$ cat src/rtl/seg7_pkg.sv
// seg7_pkg: shared definitions for the 7-segment scan reader.
//   - Glyph0..GlyphF : segment patterns (bit 6 = a ... bit 0 = g, active-high)
//   - scan_state_e   : stability FSM states
//   - onehot_to_idx  : index of the set bit of an up-to-8-bit one-hot vector
package seg7_pkg;

  localparam logic [6:0] Glyph0 = 7'b1111110;
  localparam logic [6:0] Glyph1 = 7'b0110000;
  localparam logic [6:0] Glyph2 = 7'b1101101;
  localparam logic [6:0] Glyph3 = 7'b1111001;
  localparam logic [6:0] Glyph4 = 7'b0110011;
  localparam logic [6:0] Glyph5 = 7'b1011011;
  localparam logic [6:0] Glyph6 = 7'b1011111;
  localparam logic [6:0] Glyph7 = 7'b1110000;
  localparam logic [6:0] Glyph8 = 7'b1111111;
  localparam logic [6:0] Glyph9 = 7'b1111011;
  localparam logic [6:0] GlyphA = 7'b1110111;
  localparam logic [6:0] GlyphB = 7'b0011111;
  localparam logic [6:0] GlyphC = 7'b1001110;
  localparam logic [6:0] GlyphD = 7'b0111101;
  localparam logic [6:0] GlyphE = 7'b1001111;
  localparam logic [6:0] GlyphF = 7'b1000111;

  typedef enum logic [1:0] {
    StIdle,
    StCount,
    StLocked
  } scan_state_e;

  // Only meaningful for one-hot input; the highest set bit wins otherwise.
  function automatic logic [2:0] onehot_to_idx(input logic [7:0] oh);
    logic [2:0] idx;
    idx = '0;
    for (int i = 0; i < 8; i++) begin
      if (oh[i]) idx = 3'(i);
    end
    return idx;
  endfunction

endpackage

$ cat src/rtl/seg7_to_hex.sv
// seg7_to_hex: combinational decode of a 7-segment pattern to a hex nibble.
// Ports:
//   pattern_i [6:0] : segment levels, bit 6 = a ... bit 0 = g, active-high
//   nibble_o  [3:0] : decoded value, 0 when the pattern is not a glyph
//   legal_o         : pattern matches one of the 16 hex glyphs
module seg7_to_hex
  import seg7_pkg::*;
(
  input  logic [6:0] pattern_i,
  output logic [3:0] nibble_o,
  output logic       legal_o
);

  always_comb begin
    nibble_o = 4'h0;
    legal_o  = 1'b1;
    case (pattern_i)
      Glyph0:  nibble_o = 4'h0;
      Glyph1:  nibble_o = 4'h1;
      Glyph2:  nibble_o = 4'h2;
      Glyph3:  nibble_o = 4'h3;
      Glyph4:  nibble_o = 4'h4;
      Glyph5:  nibble_o = 4'h5;
      Glyph6:  nibble_o = 4'h6;
      Glyph7:  nibble_o = 4'h7;
      Glyph8:  nibble_o = 4'h8;
      Glyph9:  nibble_o = 4'h9;
      GlyphA:  nibble_o = 4'hA;
      GlyphB:  nibble_o = 4'hB;
      GlyphC:  nibble_o = 4'hC;
      GlyphD:  nibble_o = 4'hD;
      GlyphE:  nibble_o = 4'hE;
      GlyphF:  nibble_o = 4'hF;
      default: legal_o = 1'b0;
    endcase
  end

endmodule

$ cat src/rtl/seg_scan_decoder.sv
// seg_scan_decoder: samples a multiplexed 7-segment display bus and recovers
// the hex nibble shown on each digit once the bus has held stable.
// Ports:
//   clk, rst_n  : clock, synchronous active-low reset
//   seg [6:0]   : segment levels (bit 6 = a), asynchronous
//   an  [D-1:0] : one-hot digit selects, asynchronous
//   clr_err     : clears err_sticky
//   digits      : captured nibbles, digit i in [4i+3:4i]
//   digit_vld   : digit i has captured a legal glyph
//   upd_valid   : one-cycle pulse per capture, qualified by upd_idx/upd_nibble/upd_err
//   err_sticky  : set by any illegal capture, held until clr_err
// Build option: define SEG_ACTIVE_LOW_EN for active-low (common-anode) seg/an.
module seg_scan_decoder
  import seg7_pkg::*;
#(
  parameter int unsigned DIGITS        = 4,
  parameter int unsigned STABLE_CYCLES = 8
) (
  input  logic                                     clk,
  input  logic                                     rst_n,
  input  logic [6:0]                               seg,
  input  logic [DIGITS-1:0]                        an,
  input  logic                                     clr_err,
  output logic [4*DIGITS-1:0]                      digits,
  output logic [DIGITS-1:0]                        digit_vld,
  output logic                                     upd_valid,
  output logic [((DIGITS > 1) ? $clog2(DIGITS) : 1)-1:0] upd_idx,
  output logic [3:0]                               upd_nibble,
  output logic                                     upd_err,
  output logic                                     err_sticky
);

  localparam int unsigned IdxW = (DIGITS > 1) ? $clog2(DIGITS) : 1;
  localparam int unsigned CntW = $clog2(STABLE_CYCLES + 1);
  localparam int unsigned BusW = DIGITS + 7;

  logic [BusW-1:0] sync1_q, sync2_q, prev_q;
  logic [BusW-1:0] s;
  logic [DIGITS-1:0] s_an;
  logic [6:0]        s_seg;
  logic              change, sel_ok;

  scan_state_e       state_q, state_d;
  logic [CntW-1:0]   cnt_q, cnt_d;
  logic              capture;

  logic [3:0]        dec_nibble;
  logic              dec_legal;
  logic [IdxW-1:0]   cap_idx;

  logic [4*DIGITS-1:0] digits_q, digits_d;
  logic [DIGITS-1:0]   digit_vld_q, digit_vld_d;
  logic                upd_valid_q, upd_valid_d;
  logic [IdxW-1:0]     upd_idx_q, upd_idx_d;
  logic [3:0]          upd_nibble_q, upd_nibble_d;
  logic                upd_err_q, upd_err_d;
  logic                err_sticky_q, err_sticky_d;

`ifdef SEG_ACTIVE_LOW_EN
  assign s = ~sync2_q;
`else
  assign s = sync2_q;
`endif

  assign s_an   = s[BusW-1:7];
  assign s_seg  = s[6:0];
  assign change = (s != prev_q);
  assign sel_ok = $onehot(s_an);

  seg7_to_hex u_seg7_to_hex (
    .pattern_i (s_seg),
    .nibble_o  (dec_nibble),
    .legal_o   (dec_legal)
  );

  assign cap_idx = IdxW'(onehot_to_idx(8'(s_an)));

  // Stability FSM: a change always restarts the count (or drops to idle on a
  // bad select); LOCKED suppresses re-capture of a held value.
  always_comb begin
    state_d = state_q;
    cnt_d   = cnt_q;
    capture = 1'b0;
    unique case (state_q)
      StIdle: begin
        if (change && sel_ok) begin
          state_d = StCount;
          cnt_d   = CntW'(1);
        end
      end
      StCount: begin
        if (change) begin
          state_d = sel_ok ? StCount : StIdle;
          cnt_d   = sel_ok ? CntW'(1) : '0;
        end else if (cnt_q >= CntW'(STABLE_CYCLES)) begin
          capture = 1'b1;
          state_d = StLocked;
        end else begin
          cnt_d = cnt_q + CntW'(1);
        end
      end
      StLocked: begin
        if (change) begin
          state_d = sel_ok ? StCount : StIdle;
          cnt_d   = sel_ok ? CntW'(1) : '0;
        end
      end
      default: begin
        state_d = StIdle;
        cnt_d   = '0;
      end
    endcase
  end

  always_comb begin
    digits_d     = digits_q;
    digit_vld_d  = digit_vld_q;
    upd_valid_d  = capture;
    upd_idx_d    = '0;
    upd_nibble_d = 4'h0;
    upd_err_d    = 1'b0;
    err_sticky_d = err_sticky_q & ~clr_err;
    if (capture) begin
      upd_idx_d = cap_idx;
      if (dec_legal) begin
        upd_nibble_d               = dec_nibble;
        digits_d[cap_idx*4 +: 4]   = dec_nibble;
        digit_vld_d[cap_idx]       = 1'b1;
      end else begin
        upd_err_d    = 1'b1;
        // A new error wins over a simultaneous clear.
        err_sticky_d = 1'b1;
      end
    end
  end

  always_ff @(posedge clk) begin
    if (!rst_n) begin
      sync1_q      <= '0;
      sync2_q      <= '0;
      prev_q       <= '0;
      state_q      <= StIdle;
      cnt_q        <= '0;
      digits_q     <= '0;
      digit_vld_q  <= '0;
      upd_valid_q  <= 1'b0;
      upd_idx_q    <= '0;
      upd_nibble_q <= 4'h0;
      upd_err_q    <= 1'b0;
      err_sticky_q <= 1'b0;
    end else begin
      sync1_q      <= {an, seg};
      sync2_q      <= sync1_q;
      prev_q       <= s;
      state_q      <= state_d;
      cnt_q        <= cnt_d;
      digits_q     <= digits_d;
      digit_vld_q  <= digit_vld_d;
      upd_valid_q  <= upd_valid_d;
      upd_idx_q    <= upd_idx_d;
      upd_nibble_q <= upd_nibble_d;
      upd_err_q    <= upd_err_d;
      err_sticky_q <= err_sticky_d;
    end
  end

  assign digits     = digits_q;
  assign digit_vld  = digit_vld_q;
  assign upd_valid  = upd_valid_q;
  assign upd_idx    = upd_idx_q;
  assign upd_nibble = upd_nibble_q;
  assign upd_err    = upd_err_q;
  assign err_sticky = err_sticky_q;

endmodule
$ cat config.mk
export PLATFORM = asap7
export DESIGN_NAME = seg_scan_decoder
export DESIGN_NICKNAME = d
export VERILOG_FILES = /design/src/rtl/seg7_pkg.sv /design/src/rtl/seg7_to_hex.sv /design/src/rtl/seg_scan_decoder.sv
export SDC_FILE = /design/constraint.sdc
export NUM_CORES = 1
export LEC_CHECK = 0
export BUFFER_PORTS_ARGS = -buffer_cell BUFx4_ASAP7_75t_R
export CAP_MARGIN = 15
export CORE_MARGIN = 1.2
export CORE_UTILIZATION = 55
export CORNER = WC
export DETAILED_ROUTE_END_ITERATION = 7
export PLACE_DENSITY = 0.78
export SETUP_SLACK_MARGIN = 30.0
export SYNTH_ARGS = -nofsm -noshare
export SYNTH_HDL_FRONTEND = slang
export SYNTH_SLANG_ARGS = --single-unit
$ cat constraint.sdc
# times in ps, capacitances in fF
create_clock -name clk -period 674 [get_ports clk]
set_input_delay 0 -clock clk [delete_from_list [all_inputs] [get_ports clk]]
set_output_delay 0 -clock clk [all_outputs]
set_load 5 [all_outputs]
; After elaboration in Yosys (flattened, before gate mapping)
; Cells that the tools add are included.
[totals]
ff_bits = 68
input_bits = 14
output_inout_bits = 29
[classes]
addsub = 5
magnitude_cmp = 3
eq_ne = 24
n_shift = 2
muxes = 26
n_bitwise = 3
reduce_logical = 9
[op_table]
columns = operator, count
row1 = 7-bit == test (second input constant), 12
row2 = 4-bit one-hot mux with 15 select lines, 1
row3 = 4-bit negation with 34-bit output, 1
row4 = 4-bit by 34-bit variable shift with 16-bit output (first input constant), 1
row5 = 4-bit by 34-bit indexed part select with 16-bit output, 1
row6 = 7-bit by 6-bit == test with 1-bit output (second input constant), 3
row7 = 16-bit bitwise mux, 1
row8 = 4-bit two-way mux, 4
row9 = 16-bit OR reduction, 1
row10 = 2-bit two-way mux, 6
row11 = 4-bit one-hot mux with 3 select lines, 1
row12 = 1-bit two-way mux, 11
row13 = 11-bit != test, 1
row14 = 3-bit AND reduction, 3
row15 = 7-bit by 5-bit == test with 1-bit output (second input constant), 1
row16 = 3-bit != test (second input constant), 2
row17 = 2-bit one-hot mux with 3 select lines, 1
row18 = 1-bit by 1-bit adder with 2-bit output, 2
row19 = 4-bit by 1-bit adder with 4-bit output (second input constant), 1
row20 = 4-bit >= comparator (second input constant), 1
row21 = 2-bit != test (second input constant), 2
row22 = 4-bit bitwise OR, 1
row23 = 2-bit AND reduction, 2
row24 = 2-bit by 2-bit adder with 3-bit output, 1
row25 = 10 further kinds, 11

; Logic depth before layout (Yosys ltp)
; Gate-level depths: netlist of run 1.
[depth]
word_depth = 8
mapped_depth = 9
mapped_depth_nobuf = 6

; Cells and area by module
; Synthesis of run 1 repeated with hierarchy kept, for this count alone.
[hier_totals]
cells_unflattened = 324
hier_area_um2 = 44.265
[by_module_without_submodules]
columns = mod, n_inst, cells_per_inst, area_each_um2
row1 = seg_scan_decoder, 1, 278, 39.614
row2 = seg7_to_hex, 1, 46, 4.651

; Worst setup path before layout of run 1
; OpenSTA, ideal clock, no wires.
[synth_timing]
path_kind = reg-to-reg
start = register sync2_q[0] (netlist: s[0])
end = register digits_q[8] (netlist: digits[8])
setup_time_ps = 26.9
arrival_ps = 466.7
path_slack_ps = 180.4
path_stages_with_launch = 10
n_path_buf = 3
synth_period_minus_slack_ps = 493.6
path_cell_list = DFFHQNx1 > BUFx6f > OR2x2 > OR5x1 > NAND3x1 > OR5x1 > BUFx6f > AND4x2 > OA211x2 > BUFx6f
[synth_via]
elab_chain_cells = 4
elab_cells_between_ends = 25
cone_classes = 17 x eq/ne / 1 x shift / 5 x mux / 2 x reduce/logical
[synth_lines]
columns = element, line_no
row1 = from (decl), seg_scan_decoder.sv:37  ; logic [BusW-1:0] sync1_q, sync2_q, prev_q;
row2 = from (signal assigned), seg_scan_decoder.sv:153  ; sync2_q <= sync1_q;
row3 = "7-bit == test, or another cell as far along", seg7_to_hex.sv:17  ; case (pattern_i)
row4 = "4-bit one-hot mux with 15 select lines, or another cell as far along", seg7_to_hex.sv:17
row5 = "4-bit by 34-bit indexed part select with 16-bit output, or another cell as far along", seg_scan_decoder.sv:127  ; digits_d[cap_idx*4 +: 4] = dec_nibble;
row6 = 16-bit bitwise mux or 2-bit AND reduction (tied branches), -
row7 = to (signal assigned), seg_scan_decoder.sv:157  ; digits_q <= digits_d;
row8 = to (decl), seg_scan_decoder.sv:51  ; logic [4*DIGITS-1:0] digits_q, digits_d;
; Several ways; a longest one is shown, not always the timed one.
; A chain may end at the register's enable or synchronous reset.

; Worst setup path in the final report of run 1
[layout_timing]
start = register sync2_q[2] (netlist: s[2])
end = register err_sticky_q (netlist: err_sticky)
[layout_via]
elab_chain_cells = 5
elab_cells_between_ends = 23
cone_classes = 17 x eq/ne / 5 x mux / 1 x reduce/logical
[layout_lines]
columns = element, line_no
row1 = "7-bit == test, or another cell as far along", seg7_to_hex.sv:17
row2 = 16-bit OR reduction (no source line), -
row3 = 1-bit two-way mux, seg7_to_hex.sv:17
row4 = 1-bit two-way mux, seg_scan_decoder.sv:125  ; if (dec_legal) begin
row5 = 1-bit two-way mux (*), seg_scan_decoder.sv:123  ; if (capture) begin
row6 = to (signal assigned), seg_scan_decoder.sv:163  ; err_sticky_q <= err_sticky_d;
row7 = to (decl), seg_scan_decoder.sv:57  ; logic err_sticky_q, err_sticky_d;
; Every way passes the cells marked *; elsewhere a longest branch is shown, timed or not.

==> results of run 1 <==
[worst max-delay path by stage]
stage,from,end,slack [ps],cells past startpoint
final,s[2],err_sticky,111,8
after global routing,s[2],err_sticky,95,8
after CTS,s[2],err_sticky,116,8
after detailed placement,s[4],digits[8],142,6
after global placement,s[4],digits[8],151,6
after floorplan,s[0],digits[8],180,9
[cell families (layout without fill, tap and decap cells)]
kind of cell,Yosys count,after routing,share of synthesized area
simple gates,123,123,0.255
flops,68,68,0.431
xor+xnor,13,13,0.0457
buf+inv,71,143,0.0949
compound gates,66,66,0.173
[synthesized netlist by cell type (all sizes together)]
library cell  instances  share of area
AND4                  9          0.020
AND2                 37          0.070
XNOR2                12          0.042
AO31                  4          0.020
OA211                19          0.048
AO221                 2         0.0063
AND3                 16          0.031
AND5                  4          0.014
NAND2                 7          0.013
XOR2                  1         0.0035
OR3                  12          0.023
AO32                  2         0.0051
DFFHQN               68           0.43
OAI22                 1         0.0032
NOR2                 21          0.040
BUF                  24          0.050
OAI21                 2         0.0051
AOI22                 2         0.0063
OR5                   3         0.0076
AO21                 15          0.029
OA21                 13          0.029
AO22                  2         0.0057
AOI221                2         0.0089
OR4                   4         0.0089
NAND3                 3          0.013
OR2                   7          0.013
AOI21                 1         0.0025
INV                  47          0.045
AOI211                1         0.0038
[sequential cells by signal, summed over array words and instances, names as in the netlist]
name	cells
upd_idx	2
upd_nibble	4
state_q	2
cnt_q	4
prev_q	11
sync1_q	11
digits	16
err_sticky	1
upd_err	1
s	11
upd_valid	1
digit_vld	4
[per-stage QoR]
step	power (uW)	cells	cell area, sq um	hold slack [ps]
global placement	118	425	49.9	47.7
floorplan	117	341	46.0	9.63
global route	197	479	54.7	7.01
detailed placement	119	425	49.9	48.0
finish	193	479	54.7	11.6
CTS	193	479	54.7	8.63
[power by group]
group	switching (uW)	internal, uW	leakage [uW]
clock	35.1	40.4	0.0365
sequential	2.52	95.4	0.178
combinational	8.82	10.0	0.554
total	46.4	146	0.769
[repair_timing]
action | in CTS | in global routing
setup endpoints to repair | 0 | 0
endpoints found under the hold margin | 31 | 0
hold buffers | 38 | 0
[area by class of cell]
cell class | instances | share of cell area
multi-input combinational | 202 | 0.398
sequential | 68 | 0.363
timing repair buffer | 80 | 0.129
inverter | 47 | 0.0376
tap | 66 | 0.0352
clock buffer | 14 | 0.0333
clock inverter | 2 | 0.00373
[worst register-to-register path: stages, from the launching register on]
cell and delay (ps):
DFFHQNx1 144, NOR2x1 57, AND3x1 56, AO221x1 52, OR5x1 119, OAI22x1 34
BUFx2 34, AND2x2 27, BUFx2 26
[metal layers]
metal	up-vias	track usage	part of all wire
M6	0	0	0
M5	0	0.0206	0.018
M3	132	0.145	0.49
M7	-	0	0
M1	1271	-	-
M2	1585	0.166	0.42
M4	22	0.0232	0.064
==> flow_metrics.tcl, run 1 <==
set metrics [dict create \
    synth_seq_cells 68 \
    place_ws_ps 142 \
    worst-slew-pin-transition_ps 215 \
    m4WireLength_microns 50 \
    start_util 0.569 \
    period_minus_slack_ps 563 \
    critPathMaxFanout 11 \
    ctsResizeCount 0 \
    cp-end-kind "flop" \
    vdd_ir_drop_max_mv 1.42 \
    clkLatencyLatePin_ps 98 \
    htree_levels 3 \
    place_congestion 0.552 \
    rr_worst_depth 8 \
    fill_cells 397 \
    clockBufferDepth 2 \
    syn_nets 355 \
    timing.rr.start "s[2]" \
    n_antenna_cell 0 \
    area_delta_synth_final_pct 18.9 \
    status "complete, no violations" \
    drv_slew 0 \
    wl_per_cell_microns 1.63 \
    worst_hold_startpoint "rst_n" \
    cpMostUsedCell "BUFx2" \
    path_delay_family "simple AND/OR/NAND/NOR gates" \
    dp_hpwl_microns 552 \
    cp.required_ps 754 \
    cpMaxStageDelayCell "DFFHQNx1" \
    relSlewSlack 0.329 \
    cts_num_sinks 68 \
    grt_pass1_wl_microns 1290 \
    utilization 0.676 \
    reg2reg_slack_ps 111 \
    grt-ovfl-total 0 \
    first_global_vias 2853 \
    wl_microns 779 \
    io_buffers 42 \
    drcViolationCount 0 \
    critPathMaxStageDelay_ps 144 \
    fmax_mhz 1780 \
    grt_usage 0.0729 \
    rsz0062_at_grt "false" \
    core-area_sq_um 80.8 \
    cts_inserted_buffers 9 \
    m2_length_microns 329 \
    syn_area_sq_um 46.0 \
    synthCells 341 \
    viasPerCell 6.28 \
    die_w_microns 11.5 \
    syn_avg_cell_area_sq_um 0.135 \
    ant_nets 0 \
    wl_m3_microns 384 \
    start_kind "flop" \
    cts.clk_slew.worst_paths_ps 60 \
    drive_gt1_frac 0.467 \
    chipHeight_microns 11.5 \
    criticalPathCategory "reg2reg" \
    p_per_area_nw_per_um2 3530 \
    nets 422 \
    p_leak_uw 0.769 \
    cts_tree "done" \
    multi_input_area_sq_um 21.8 \
    max_cap_violations 0 \
    setup_tns_ps 0 \
    holdPathStages 3 \
    hold_path_class "in2reg" \
    regArea_sq_um 19.8 \
    worst_slack_ps 111 \
    path_cells "NOR2x1, AND3x1, AO221x1, OR5x1, OAI22x1, BUFx2, AND2x2, BUFx2" \
    root_buffer "BUFx2" \
    fp-row-count 33 \
    postCtsSetupRepairBufs 0 \
    ys_warn_count 1 \
    finalClockSkew_ps 9.87 \
    fin_crit_sh 0.835 \
    synth_cell_types 37 \
    worstPathArrival_ps 642 \
    hold_end "upd_nibble[3]" \
    layout_commonest_cell "DFFHQNx1" \
    firstDrtPassIters 4 \
    cp_num_buf_inv 2 \
    io_pins 43 \
    die_area_sq_um 133 \
    drt_iter0_markers 64 \
    setup_viol 0 \
    vias 3010 \
    hold_viol_final 0 \
    ys_seq_area_frac 0.431 \
    grt_max_degree 58 \
    reg2reg_to "err_sticky" \
    final_cell_mix "DFFHQNx1, INVx1, BUFx2" \
]
No activity file was read; power rests on OpenSTA's default activity.
==> run 2: changes to the inputs <==
ABC_AREA = 1   (was unset)
PLACE_DENSITY = 0.77   (was 0.78)
clock period = 585 ps   (was 674 ps; I/O delays follow)
==> run 2 against run 1 <==
  * Combinational power is 56% higher
  * Clock-buffer cell count fell by 2
  * Non-clock buffer count increased by 16
  * Critical endpoint is now digits[3]
  * Utilization increased by 0.080 points
  * Sequential power increased by 16%
  * Via count grew 5.1%
  * Clock skew is 0.48 ps higher
  * Largest power group unchanged
==> flow_metrics.tcl, run 2 <==
set metrics [dict create \
    status "complete, no violations" \
    cts_tree "done" \
    reg2reg_slack_ps 53 \
    worstPathArrival_ps 601 \
    drt_iter0_markers 16 \
    relSlewSlack 0.378 \
    nets 483 \
    fin_crit_sh 0.909 \
    worst-slew-pin-transition_ps 199 \
    start_util 0.579 \
    hold_path_class "in2reg" \
    synth_simple_gate_area_frac 0.330 \
    syn_nets 396 \
    vias 3164 \
    synth-adder-area-share 0 \
    hold_viol_final 0 \
    io_pins 43 \
    p_leak_uw 0.823 \
    final_cell_mix "DFFHQNx1, BUFx2, INVx1, NOR2x1, BUFx4" \
    grt_pass1_wl_microns 1380 \
    ys_seq_area_frac 0.371 \
    chipHeight_microns 12.3 \
    start_kind "flop" \
    max_cap_violations 0 \
    yosys-top-cells-count "DFFHQNx1, INVx1, NOR2x1, NAND2x1, AOI21x1" \
    use_m4 0.0258 \
    synthArstFlopShare 0 \
    p_per_area_nw_per_um2 3530 \
    clkLatencyLatePin_ps 98 \
    timing.rr.start "s[1]" \
    yosys-top-cells-area "DFFHQNx1, NOR2x1, NAND3x1" \
    dp_hpwl_microns 593 \
    yosys_most_used_dff "DFFHQNx1" \
    worst_slack_ps 53.0 \
    syn_area_sq_um 53.4 \
    synth_area_leader_cell "DFFHQNx1" \
    layout_commonest_cell "DFFHQNx1" \
    whs_ps 11.3 \
    area_delta_synth_final_pct 17.0 \
    grt_max_degree 35 \
    die_w_microns 12.3 \
    syn_avg_cell_area_sq_um 0.140 \
    synth_seq_cells 68 \
    period_minus_slack_ps 532 \
    cts_inserted_buffers 9 \
    drcViolationCount 0 \
    gr-usage-m2 0.151 \
    cts_num_sinks 68 \
    ant_nets 0 \
    grt_use_m3 0.141 \
    synth_cell_types 35 \
    ys_warn_count 1 \
    htree_levels 3 \
    grt_busiest_layer "M2" \
    grt-ovfl-total 0 \
    largest_register_ffs 16 \
    holdPathStages 6 \
    die_area_sq_um 150 \
    synth_top_cell_area_share 0.371 \
    criticalPathCategory "reg2reg" \
    rr_worst_depth 9 \
    root_buffer "BUFx2" \
    rsz0062_at_grt "false" \
    cp-end-kind "flop" \
    synth_xor_xnor_area_share 0.0690 \
    finalClockSkew_ps 10.3 \
    io_buffers 42 \
    viasPerCell 5.82 \
    yosysMostFrequentCell "DFFHQNx1" \
    critPathMaxFanout 16 \
    firstDrtPassIters 2 \
    drv_slew 0 \
    fp-row-count 35 \
    worst_hold_startpoint "clr_err" \
    drive_gt1_frac 0.426 \
    synth_comb_area_leader "simple AND/OR/NAND/NOR gates" \
    cts.clk_slew.worst_paths_ps 57 \
    setup_viol 0 \
    wl_per_cell_microns 1.48 \
    hold_end "err_sticky" \
    cp.required_ps 654 \
    grt_usage 0.0702 \
    fill_cells 468 \
    clockBufferDepth 2 \
    n_antenna_cell 0 \
    vdd_ir_drop_max_mv 1.49 \
    synthCells 382 \
    place_ws_ps 34.3 \
    synth_compound_area_frac 0.116 \
    wl_microns 806 \
    first_global_vias 3138 \
    fmax_mhz 1880 \
    place_congestion 0.560 \
    setup_tns_ps 0 \
    core-area_sq_um 92.4 \
    reg2reg_to "digits[3]" \
]
## run 2: worst max-delay path, stage by stage, from the launching register on
cell and delay [ps]:
DFFHQNx2 124, BUFx3 44, XNOR2x2 43, NAND3x1 35
INVx1 24, NAND3x1 36, NOR3x1 52, NAND2x2 86
OAI21x1 34, AOI21x1 20
## run 2: kinds of logic (layout without fill, tap and decap cells)
family	count (synthesis)	after routing
simple gates	160	160
xor+xnor	23	23
flops	68	68
buf+inv	77	169
compound gates	54	54
## run 2: worst max path at each step
stage | slack [ps] | endpoint | depth (start not counted) | startpoint
4_1_cts | 31 | digits[3] | 12 | s[2]
3_3_place_gp | 45 | digit_vld[1] | 12 | s[3]
2_1_floorplan | 113 | upd_nibble[1] | 12 | s[2]
6_report | 53 | digits[3] | 9 | s[1]
5_1_grt | 34 | digits[3] | 9 | s[1]
3_5_place_dp | 34 | digits[2] | 12 | s[3]
## run 2: area by class of cell
| cell class | count | area (sq um) | share of cell area |
|---|---|---|---|
| Sequential cell | 68 | 19.9 | 0.318 |
| Clock inverter | 4 | 0.321 | 0.00513 |
| Inverter | 57 | 2.83 | 0.0452 |
| Multi-Input combinational cell | 237 | 27.6 | 0.441 |
| Clock buffer | 12 | 1.41 | 0.0226 |
| Tap cell | 70 | 2.04 | 0.0326 |
| Timing Repair Buffer | 96 | 8.46 | 0.135 |
## run 2: report_power, final
part	total, uW	switching (uW)	internal, uW
Clock	76.8	40.6	36.2
Combinational	30.2	15.7	13.9
Sequential	114	3.09	111
## run 2: stage by stage
| stage | cells | power [uW] | utilization | area [sq um] |
|---|---|---|---|---|
| 5_1_grt | 544 | 227 | 0.677 | 62.5 |
| 2_1_floorplan | 382 | 143 | - | 53.4 |
| 3_5_place_dp | 480 | 145 | 0.618 | 57.1 |
| 4_1_cts | 536 | 221 | 0.670 | 61.8 |
| 6_report | 544 | 221 | 0.677 | 62.5 |
| 3_3_place_gp | 480 | 144 | 0.618 | 57.1 |
## run 2: what timing repair did
item | CTS | global route
pin swaps | 0 | 0
hold endpoints to repair | 22 | 0
endpoints found under the setup margin | 8 | 17
gates resized for setup | 4 | 3
setup buffers | 2 | 8
hold buffers | 38 | 0
## run 2: metal layers
layer | share of wire | vias to the layer above | routed length [microns]
M1 | - | 1342 | -
M2 | 0.40 | 1676 | 325
M3 | 0.50 | 118 | 402
M4 | 0.061 | 28 | 49
M5 | 0.035 | 0 | 28
M6 | 0 | 0 | 0
M7 | 0 | - | 0
==> run 3: changes to the inputs <==
ABC_AREA = unset   (was 1)
PLACE_DENSITY = 0.78   (was 0.77)
==> run 3 against run 2 <==
  * Total power increased by 0.90%
  * Global-route usage grew 0.34 points
  * Critical path type unchanged
  * Utilization up 0.15 points
  * Register-to-register slack got worse by 11 ps
  * Combinational power fell by 25%
  * First-iteration DRC count rose to 7.0 times the previous value
  * Clock power grew 14%
  * Clock-buffer cell count is 1 higher
  * Highest routed layer unchanged
  * Cell area decreased by 12%
  * Via count shrank 2.8%
==> flow_metrics.tcl, run 3 (synthesis gave the netlist of run 1 again) <==
set metrics [dict create \
    status "complete, no violations" \
    critPathMaxFanout 9 \
    rr_worst_depth 6 \
    viasPerCell 6.41 \
    vias 3075 \
    final_cell_mix "DFFHQNx1, BUFx2, INVx1" \
    grt_max_degree 58 \
    reg2reg_slack_ps 42 \
    hold_viol_final 0 \
    reg2reg_to "digits[8]" \
    place_congestion 0.551 \
    cts_tree "done" \
    m2_length_microns 306 \
    cp-end-kind "flop" \
    die_w_microns 11.5 \
    grt_pass1_wl_microns 1300 \
    relSlewSlack 0.322 \
    worstPathArrival_ps 617 \
    postCtsSetupRepairBufs 0 \
    largest_register_ffs 16 \
    dp_hpwl_microns 547 \
    drt_iter0_markers 112 \
    cts_inserted_buffers 9 \
    firstDrtPassIters 4 \
    grt_usage 0.0736 \
    core-area_sq_um 80.8 \
    whs_ps 9.77 \
    n_antenna_cell 0 \
    nets 423 \
    fmax_mhz 1840 \
    cts.clk_slew.worst_paths_ps 56 \
    wl_per_cell_microns 1.60 \
    max_cap_violations 0 \
    start_util 0.569 \
    rsz0062_at_grt "false" \
    clockBufferDepth 2 \
    cp.required_ps 659 \
    worst_hold_startpoint "rst_n" \
    hold_path_class "in2reg" \
    period_minus_slack_ps 543 \
    finalClockSkew_ps 9.54 \
    fin_crit_sh 0.928 \
    root_buffer "BUFx2" \
    wl_microns 767 \
    startpoint "s[1]" \
    start_kind "flop" \
    setup_viol 0 \
    io_buffers 42 \
    worst-slew-pin-transition_ps 217 \
    chipHeight_microns 11.5 \
    criticalPathCategory "reg2reg" \
    setup_tns_ps 0 \
    io_pins 43 \
    grt-ovfl-total 0 \
    clkLatencyLatePin_ps 98 \
    drv_slew 0 \
    fp-row-count 33 \
    die_area_sq_um 133 \
    p_per_area_nw_per_um2 4060 \
    area_delta_synth_final_pct 19.4 \
    cts_num_sinks 68 \
    htree_levels 3 \
    drcViolationCount 0 \
    vdd_ir_drop_max_mv 1.38 \
    ant_nets 0 \
    layout_commonest_cell "DFFHQNx1" \
    wl_m3_microns 371 \
    crit_end "digits[8]" \
    m4WireLength_microns 63 \
    timing.rr.start "s[1]" \
    p_leak_uw 0.772 \
    fill_cells 393 \
    drive_gt1_frac 0.476 \
    first_global_vias 2914 \
]
## run 3: how the worst min path moves through the flow
stage	end	slack (ps)	cells past startpoint
3_3_place_gp	sync1_q[9]	48	2
4_1_cts	state_q[1]	10	3
6_report	digit_vld[3]	10	3
3_5_place_dp	sync1_q[0]	48	2
2_1_floorplan	sync1_q[0]	10	1
5_1_grt	sync1_q[3]	3	5
## run 3: stage by stage
step                power, uW  utilization  std cells  setup slack (ps)  area, sq um
finish                    223        0.679        480              42.0         54.9
global placement          136        0.619        427              65.3         50.0
CTS                       223        0.677        480              40.8         54.8
floorplan                 135            -        341              91.4         46.0
global route              229        0.679        480              30.4         54.9
detailed placement        137        0.619        427              51.9         50.0
## run 3: timing repair
action / CTS / global route
setup endpoints to repair: 0 / 5
resized for setup: 0 / 3
hold buffers: 37 / 0
endpoints found under the hold margin: 33 / 0
## run 3: report_power, final
group          switching (uW)  total (uW)  internal [uW]
clock network            39.7        87.5           47.8
logic                    10.4        22.7           11.7
registers                2.62         113            110
total                    52.7         223            169
## run 3: layer usage
| layer | GRT usage | share of wire | up-vias |
|---|---|---|---|
| M7 | 0 | 0 | - |
| M6 | 0 | 0 | 0 |
| M5 | 0.0261 | 0.034 | 0 |
| M4 | 0.0289 | 0.082 | 36 |
| M3 | 0.142 | 0.48 | 185 |
| M2 | 0.163 | 0.40 | 1581 |
| M1 | - | - | 1273 |
## run 3: final cells by class
cell class	count	area [sq um]	share of cell area
inverter	47	2.06	0.0375
clock buffer	13	1.81	0.0330
timing repair buffer	81	7.13	0.130
clock inverter	3	0.248	0.00452
sequential	68	19.9	0.362
multi-input combinational	202	21.8	0.398
tap	66	1.92	0.0351
## run 3: critical path: stages (launching register included)
cell,delay (ps)
DFFHQNx1,125
OR2x2,55
OR5x1,96
NAND3x1,35
OR5x1,83
AND4x2,81
OA211x2,44
